==> config.mk <==
export PLATFORM = asap7
export DESIGN_NAME = uart_frame_scheduler
export DESIGN_NICKNAME = d
export VERILOG_FILES = /design/src/rtl/uart_frame_scheduler.sv
export SDC_FILE = /design/constraint.sdc
export NUM_CORES = 1
export LEC_CHECK = 0
export BUFFER_PORTS_ARGS = -buffer_cell BUFx4_ASAP7_75t_R
export CAP_MARGIN = 20
export CORE_ASPECT_RATIO = 1.75
export CORE_MARGIN = 3
export CORE_UTILIZATION = 40
export CORNER = BC
export CTS_CLUSTER_DIAMETER = 5
export DETAILED_ROUTE_END_ITERATION = 10
export PLACE_DENSITY_LB_ADDON = 0.25
export RECOVER_POWER = 25
export SYNTH_ARGS = -nofsm -noshare
export SYNTH_HDL_FRONTEND = slang
export SYNTH_SLANG_ARGS = --single-unit
==> constraint.sdc <==
# times in ps, capacitances in fF
create_clock -name clk -period 470 [get_ports clk]
set_clock_uncertainty 20 [all_clocks]
set_input_delay 23.5 -clock clk [delete_from_list [all_inputs] [get_ports clk]]
set_output_delay 23.5 -clock clk [all_outputs]
set_load 2 [all_outputs]
==> src/rtl/uart_frame_scheduler.sv <==
// Round-robin scheduler: status reports, segment words and host FIFO bytes share one UART TX channel.
// Each grant is framed as AA TYPE LEN payload CHK and handed over byte by byte via tx_enable/tx_busy.
`timescale 1ns/1ps
module uart_frame_scheduler #(
  parameter int HOST_FIFO_DEPTH  = 16,
  parameter int HOST_MAX_PAYLOAD = 8
) (
  input  logic        clk,
  input  logic        rst_n,
  input  logic        status_evt,
  input  logic [31:0] status_pc,
  input  logic [31:0] status_cycles,
  input  logic        segment_ready,
  input  logic [31:0] segment_data,
  output logic        segment_ack,
  input  logic        host_wr_en,
  input  logic [7:0]  host_wr_data,
  output logic        host_full,
  output logic        host_overflow,
  output logic        tx_enable,
  output logic [7:0]  tx_data,
  input  logic        tx_busy,
  output logic        sched_busy,
  output logic [15:0] frames_sent,
  output logic [7:0]  status_dropped
);

  localparam int AW = (HOST_FIFO_DEPTH > 1) ? $clog2(HOST_FIFO_DEPTH) : 1;
  localparam int CW = AW + 1;
  localparam logic [1:0] SRC_STATUS = 2'd0;
  localparam logic [1:0] SRC_SEG    = 2'd1;
  localparam logic [1:0] SRC_HOST   = 2'd2;

  typedef enum logic [1:0] {IDLE, SEND, WAIT_ACK, WAIT_DONE} state_t;

  state_t        state_q, state_d;
  logic [7:0]    mem_q [HOST_FIFO_DEPTH];
  logic [AW-1:0] wptr_q, wptr_d, rptr_q, rptr_d;
  logic [CW-1:0] cnt_q, cnt_d;
  logic          ovf_q, ovf_d;
  logic          pend_q, pend_d;
  logic [63:0]   snap_q, snap_d, pay_q, pay_d;
  logic [7:0]    drop_q, drop_d, len_q, len_d, chk_q, chk_d;
  logic [1:0]    rr_q, rr_d, src_q, src_d, tmo_q, tmo_d;
  logic [8:0]    idx_q, idx_d;
  logic [15:0]   frames_q, frames_d;

  logic [2:0]    elig;
  logic          grant_vld, status_grant;
  logic [1:0]    grant_src, cand;
  logic [7:0]    host_len, grant_len, grant_type, type_byte, cur_byte;
  logic [8:0]    last_idx;
  logic          is_pay, push, pop;

  assign host_full  = (cnt_q == CW'(HOST_FIFO_DEPTH));
  assign elig       = {cnt_q != '0, segment_ready, pend_q};
  assign host_len   = (cnt_q > CW'(HOST_MAX_PAYLOAD)) ? 8'(HOST_MAX_PAYLOAD) : 8'(cnt_q);
  assign last_idx   = {1'b0, len_q} + 9'd3;
  assign is_pay     = (idx_q >= 9'd3) && (idx_q < last_idx);
  assign type_byte  = {6'd0, src_q} + 8'd1;
  assign grant_type = {6'd0, grant_src} + 8'd1;

  // Scan offsets from the far end so the requester closest to rr_q wins.
  always_comb begin
    grant_vld = 1'b0;
    grant_src = rr_q;
    cand      = rr_q;
    for (int k = 2; k >= 0; k--) begin
      cand = 2'((int'(rr_q) + k) % 3);
      if (elig[cand]) begin
        grant_vld = 1'b1;
        grant_src = cand;
      end
    end
  end

  always_comb begin
    grant_len = host_len;
    if (grant_src == SRC_STATUS)   grant_len = 8'd8;
    else if (grant_src == SRC_SEG) grant_len = 8'd4;
  end

  always_comb begin
    cur_byte = chk_q;
    if (idx_q == 9'd0)      cur_byte = 8'hAA;
    else if (idx_q == 9'd1) cur_byte = type_byte;
    else if (idx_q == 9'd2) cur_byte = len_q;
    else if (is_pay)        cur_byte = (src_q == SRC_HOST) ? mem_q[rptr_q] : pay_q[63:56];
  end

  assign tx_enable    = (state_q == SEND) && !tx_busy;
  assign tx_data      = tx_enable ? cur_byte : 8'h00;
  assign segment_ack  = (state_q == IDLE) && grant_vld && (grant_src == SRC_SEG);
  assign status_grant = (state_q == IDLE) && grant_vld && (grant_src == SRC_STATUS);
  assign pop          = tx_enable && is_pay && (src_q == SRC_HOST);
  // A pop in the same cycle frees the slot, so a write into a full FIFO still lands.
  assign push         = host_wr_en && (!host_full || pop);

  always_comb begin
    state_d  = state_q;
    wptr_d   = wptr_q;
    rptr_d   = rptr_q;
    cnt_d    = cnt_q + CW'(push) - CW'(pop);
    ovf_d    = ovf_q | (host_wr_en & ~push);
    pend_d   = pend_q;
    snap_d   = snap_q;
    drop_d   = drop_q;
    pay_d    = pay_q;
    len_d    = len_q;
    chk_d    = chk_q;
    rr_d     = rr_q;
    src_d    = src_q;
    tmo_d    = tmo_q;
    idx_d    = idx_q;
    frames_d = frames_q;

    if (push) wptr_d = wptr_q + 1'b1;
    if (pop)  rptr_d = rptr_q + 1'b1;

    // The in-flight frame works from pay_q, so snap_q is free to take a new event.
    if (status_evt) begin
      snap_d = {status_pc, status_cycles};
      pend_d = 1'b1;
      if (pend_q && !status_grant && drop_q != 8'hFF) drop_d = drop_q + 8'd1;
    end else if (status_grant) begin
      pend_d = 1'b0;
    end

    unique case (state_q)
      IDLE: begin
        if (grant_vld) begin
          state_d = SEND;
          src_d   = grant_src;
          rr_d    = (grant_src == SRC_HOST) ? SRC_STATUS : grant_src + 2'd1;
          idx_d   = 9'd0;
          tmo_d   = 2'd0;
          len_d   = grant_len;
          chk_d   = grant_type ^ grant_len;
          if (grant_src == SRC_STATUS)   pay_d = snap_q;
          else if (grant_src == SRC_SEG) pay_d = {segment_data, 32'h0};
        end
      end
      SEND: begin
        if (!tx_busy) begin
          state_d = WAIT_ACK;
          tmo_d   = 2'd0;
          if (is_pay) begin
            chk_d = chk_q ^ cur_byte;
            pay_d = {pay_q[55:0], 8'h00};
          end
        end
      end
      WAIT_ACK: begin
        if (tx_busy || tmo_q == 2'd3) state_d = WAIT_DONE;
        else                          tmo_d   = tmo_q + 2'd1;
      end
      WAIT_DONE: begin
        if (!tx_busy) begin
          if (idx_q == last_idx) begin
            state_d  = IDLE;
            frames_d = frames_q + 16'd1;
          end else begin
            state_d = SEND;
            idx_d   = idx_q + 9'd1;
          end
        end
      end
      default: state_d = IDLE;
    endcase
  end

  always_ff @(posedge clk) begin
    if (push) mem_q[wptr_q] <= host_wr_data;
  end

  always_ff @(posedge clk or negedge rst_n) begin
    if (!rst_n) begin
      state_q  <= IDLE;
      wptr_q   <= '0;
      rptr_q   <= '0;
      cnt_q    <= '0;
      ovf_q    <= 1'b0;
      pend_q   <= 1'b0;
      snap_q   <= '0;
      drop_q   <= '0;
      pay_q    <= '0;
      len_q    <= '0;
      chk_q    <= '0;
      rr_q     <= SRC_STATUS;
      src_q    <= SRC_STATUS;
      tmo_q    <= '0;
      idx_q    <= '0;
      frames_q <= '0;
    end else begin
      state_q  <= state_d;
      wptr_q   <= wptr_d;
      rptr_q   <= rptr_d;
      cnt_q    <= cnt_d;
      ovf_q    <= ovf_d;
      pend_q   <= pend_d;
      snap_q   <= snap_d;
      drop_q   <= drop_d;
      pay_q    <= pay_d;
      len_q    <= len_d;
      chk_q    <= chk_d;
      rr_q     <= rr_d;
      src_q    <= src_d;
      tmo_q    <= tmo_d;
      idx_q    <= idx_d;
      frames_q <= frames_d;
    end
  end

  assign host_overflow  = ovf_q;
  assign sched_busy     = (state_q != IDLE);
  assign frames_sent    = frames_q;
  assign status_dropped = drop_q;

endmodule

==> flow_results.xml <==
<?xml version="1.0" encoding="UTF-8"?>
<metrics>
  <group name="timing">
    <metric name="max_freq" unit="MHz">2230</metric>
    <metric name="worst-slew-pin-transition" unit="ps">347</metric>
    <metric name="final.period_utilization" unit="%">95.3</metric>
    <metric name="setup_viol" unit="">0</metric>
    <metric name="setup-tns-final" unit="ps">0</metric>
    <metric name="period_needed" unit="ps">448</metric>
    <metric name="slew_headroom" unit="%">-8.53</metric>
    <metric name="finalMaxSlewViolations" unit="">45</metric>
    <metric name="final-hold-violation-count" unit="">0</metric>
    <metric name="grt_setup_unrepaired" unit="">false</metric>
  </group>
  <group name="worst_setup_path">
    <metric name="start_kind" unit="">register</metric>
    <metric name="timing.setup.critical_path_class" unit="">reg2out</metric>
    <metric name="crit_path_required_time" unit="ps">427</metric>
    <metric name="critical_path.cell_chain" unit="">BUFx6f, OA211x2, OR3x1, AND4x1, OA211x2, AOI211x1, AOI211x1, AND2x2, BUFx4</metric>
    <metric name="crit_path_end_kind" unit="">output port</metric>
    <metric name="worst-endpoint-arrival" unit="ps">404</metric>
    <metric name="slowest_delay" unit="ps">69</metric>
    <metric name="cp_max_fo" unit="">53</metric>
    <metric name="crit_slowest_cell" unit="">DFFASRHQNx1</metric>
  </group>
  <group name="logic_synthesis">
    <metric name="synth.avg_cell_area" unit="µm²">0.142</metric>
    <metric name="ys.warnings.count" unit="">1</metric>
    <metric name="netlist-cell-type-count" unit="">45</metric>
    <metric name="synthDominantCellAreaShare" unit="%">30.6</metric>
    <metric name="top_cells_by_area_synth" unit="">DFFASRHQNx1 31%, DFFHQNx1 15%, AO21x1 8.8%</metric>
    <metric name="post_synth_instance_area" unit="µm²">243</metric>
    <metric name="post_synth_inst_count" unit="">1712</metric>
    <metric name="seq_area_frac_synth" unit="%">45.9</metric>
    <metric name="yosysMostFrequentCell" unit="">AO21x1</metric>
    <metric name="synth-async-reset-ratio" unit="%">60.5</metric>
    <metric name="yosysTopAreaCell" unit="">DFFASRHQNx1</metric>
    <metric name="synth_commonest_cells" unit="">244 x AO21x1, 218 x NOR2x1, 196 x DFFASRHQNx1, 149 x INVx1, 128 x DFFHQNx1</metric>
    <metric name="postSynthRegisterBits" unit="">324</metric>
    <metric name="postSynth.topFlopCell" unit="">DFFASRHQNx1</metric>
  </group>
  <group name="power">
    <metric name="power_switching" unit="W">0.00233</metric>
    <metric name="power_density_normalized_to_cell_area" unit="nW/µm²">19900</metric>
    <metric name="switching_power_share_of_the_total" unit="%">37.5</metric>
    <metric name="ir_drop" unit="V">0.00645</metric>
    <metric name="clock_power_share" unit="%">20.8</metric>
    <metric name="pwr-share-comb" unit="%">45.5</metric>
    <metric name="cell_internal_pwr" unit="W">0.00388</metric>
    <metric name="power.share.sequential" unit="%">33.7</metric>
    <metric name="total_leakage_power" unit="nW">165</metric>
  </group>
  <group name="drt">
    <metric name="detail_route.wl_per_cell" unit="µm">2.29</metric>
    <metric name="detail_route.drc_violations" unit="">0</metric>
    <metric name="drt_pass1_iterations" unit="">4</metric>
    <metric name="via_count" unit="">18400</metric>
    <metric name="final_antenna_net_count" unit="">0</metric>
    <metric name="average_vias_per_placed_instance" unit="">6.84</metric>
    <metric name="detailedRoute.firstIterationViolations" unit="">478</metric>
    <metric name="drt_wl_total" unit="µm">6160</metric>
  </group>
  <group name="cells_and_area">
    <metric name="seq_area" unit="µm²">112</metric>
    <metric name="drive_gt1_share" unit="%">39.4</metric>
    <metric name="multi_input_comb_area" unit="µm²">113</metric>
    <metric name="antenna_cells" unit="">0</metric>
    <metric name="fin_nets" unit="">2532</metric>
    <metric name="layout-area-overhead-vs-synth" unit="%">28.4</metric>
    <metric name="post-route-util" unit="%">52.3</metric>
    <metric name="post-route-cell-area" unit="µm²">312</metric>
    <metric name="layout.filler_cells" unit="">2787</metric>
  </group>
  <group name="grt">
    <metric name="grt_max_degree" unit="">92</metric>
    <metric name="top_usage_layer" unit="">M3</metric>
    <metric name="gr-usage-m3" unit="%">16.9</metric>
    <metric name="grt_pass1_vias" unit="">17000</metric>
    <metric name="grt.m4_usage" unit="%">1.52</metric>
    <metric name="overflow" unit="">0</metric>
    <metric name="grt_usage" unit="%">7.61</metric>
    <metric name="globalRoutem2Util" unit="%">16.0</metric>
    <metric name="first_pass_grt_wire_length" unit="µm">9450</metric>
  </group>
  <group name="floorplanning">
    <metric name="area_enclosed_by_the_die_boundary" unit="µm²">951</metric>
    <metric name="rows" unit="">119</metric>
    <metric name="die_width" unit="µm">24.6</metric>
    <metric name="die_h" unit="µm">38.6</metric>
    <metric name="placeableCoreArea" unit="µm²">597</metric>
    <metric name="floorplan.initialDensity" unit="%">40.7</metric>
    <metric name="top_level_ports" unit="">147</metric>
  </group>
  <group name="placed_design">
    <metric name="placed_cell_area" unit="µm²">264</metric>
    <metric name="routabilityCongestion" unit="">0.590</metric>
    <metric name="hpwl" unit="µm">4120</metric>
    <metric name="buffer_ports.inserted" unit="">146</metric>
  </group>
  <group name="cts">
    <metric name="cts_buffers" unit="">37</metric>
    <metric name="clock-root-buffer" unit="">BUFx8</metric>
    <metric name="ctsHtreeMaxLevel" unit="">2</metric>
    <metric name="clock_sinks" unit="">324</metric>
    <metric name="clkSlewWorstSetupHoldPaths" unit="ps">12</metric>
    <metric name="worst_skew_pair.late_latency" unit="ps">72</metric>
    <metric name="max-clock-path-buffers" unit="">3</metric>
    <metric name="cts_tree" unit="">built</metric>
  </group>
  <group name="hold_path">
    <metric name="min_path_type" unit="">in2reg</metric>
  </group>
  <group name="status">
    <metric name="violations" unit="">slew limit</metric>
    <metric name="result_of_the_run" unit="">finished, violations left</metric>
  </group>
  <group name="flow_run">
    <metric name="drv_cap" unit="">0</metric>
  </group>
</metrics>
==> placed cells by master, fill, tap and decap left out, types with 25 or more instances in the layout <==
cell	instances
OA211x2	120
OR2x2	36
NAND2x1	112
XNOR2x2	32
DFFASRHQNx1	196
AOI21x1	36
TIEHIx1	196
DFFHQNx1	128
OAI21x1	25
INVx1	149
BUFx16f	32
AO21x1	243
AOI211x1	35
OR3x1	50
NOR2x1	218
AND2x2	48
BUFx4	147
BUFx2	442
==> layout make-up <==
type / count / share of cell area (%)
clock buffer: 43 / 3.82
tap: 238 / 2.22
timing repair buffer: 604 / 15.7
inverter: 150 / 2.11
tie: 196 / 2.75
clock inverter: 22 / 1.42
multi-input combinational: 1108 / 36.3
sequential: 324 / 35.8
==> power by group through the flow <==
stage	combinational (W)	sequential (W)	clock (W)
detailed placement	0.00269	0.00211	0
global placement	0.00266	0.00210	0
CTS	0.00281	0.00209	0.00131
finish	0.00282	0.00209	0.00129
floorplan	0.00250	0.00202	0
global route	0.00295	0.00212	0.00134
==> critical path: cells and delay by family, from the launching register on <==
kind                   cells  cell delay (ps)
AOI/OAI and AO/OA          4              116
buffers and inverters      2               51
DFF                        1               69
and+or+nand+nor            3               58
==> cell families (layout without fill, tap and decap cells) <==
logic type,Yosys count,after routing,share of synthesized area (%)
AND/OR/NAND/NOR,531,531,19.6
other,1,196,0.0180
flip-flops,324,324,45.9
XOR/XNOR,34,34,2.25
buffers and inverters,279,819,7.50
adder cells (fa/ha/maj),1,1,0.0840
AO/OA/AOI/OAI,542,542,24.6
==> stage by stage <==
| stage | setup slack (ps) | instances | power [W] | hold slack, ps |
|---|---|---|---|---|
| after detailed placement | 58.6 | 2183 | 0.00480 | 18.3 |
| after global routing | 14.6 | 2685 | 0.00640 | 2.75 |
| after global placement | 61.2 | 2182 | 0.00477 | 17.7 |
| final | 22.3 | 2685 | 0.00621 | 5.74 |
| after floorplan | 99.1 | 1907 | 0.00452 | -13.4 |
| after CTS | 26.8 | 2685 | 0.00621 | 0.0578 |
==> worst paths after layout <==
check,start,end,slack (ps),depth (start not counted)
worst max-delay path,rptr_q[0]$_DFFE_PN0P_,tx_data[1],22,9
worst min-delay path,segment_data[24],pay_q[56]$_DFFE_PN0P_,6,7
worst max register to register,len_q[0]$_DFFE_PN0P_,cnt_q[4]$_DFF_PN0_,49,12
worst min register to register,snap_q[5]$_DFFE_PN0P_,pay_q[5]$_DFFE_PN0P_,12,1
max in group asynchronous,rst_n,cnt_q[3]$_DFF_PN0_,279,6
min in group asynchronous,rst_n,pay_q[40]$_DFFE_PN0P_,22,6
==> state kept, by name, indices dropped and copies added, names as in the netlist, 4 cells and up <==
name            cells
cnt_q               5
rptr_q              4
pay_q              64
status_dropped      8
frames_sent        16
mem_q             128
wptr_q              4
len_q               4
chk_q               8
idx_q               9
snap_q             64
==> per-layer routing <==
metal	part of all wire (%)	wire length (µm)
M4	7.4	455
M6	0	0
M5	3.9	238
M3	53	3260
M7	0.18	11
M2	36	2200
==> what timing repair did <==
| item | 4_1_cts | 5_1_grt |
|---|---|---|
| endpoints found under the hold margin | 350 | 0 |
| hold buffers | 437 | 0 |
| setup buffers | 0 | 0 |
Power figures use the tool's default switching activity.
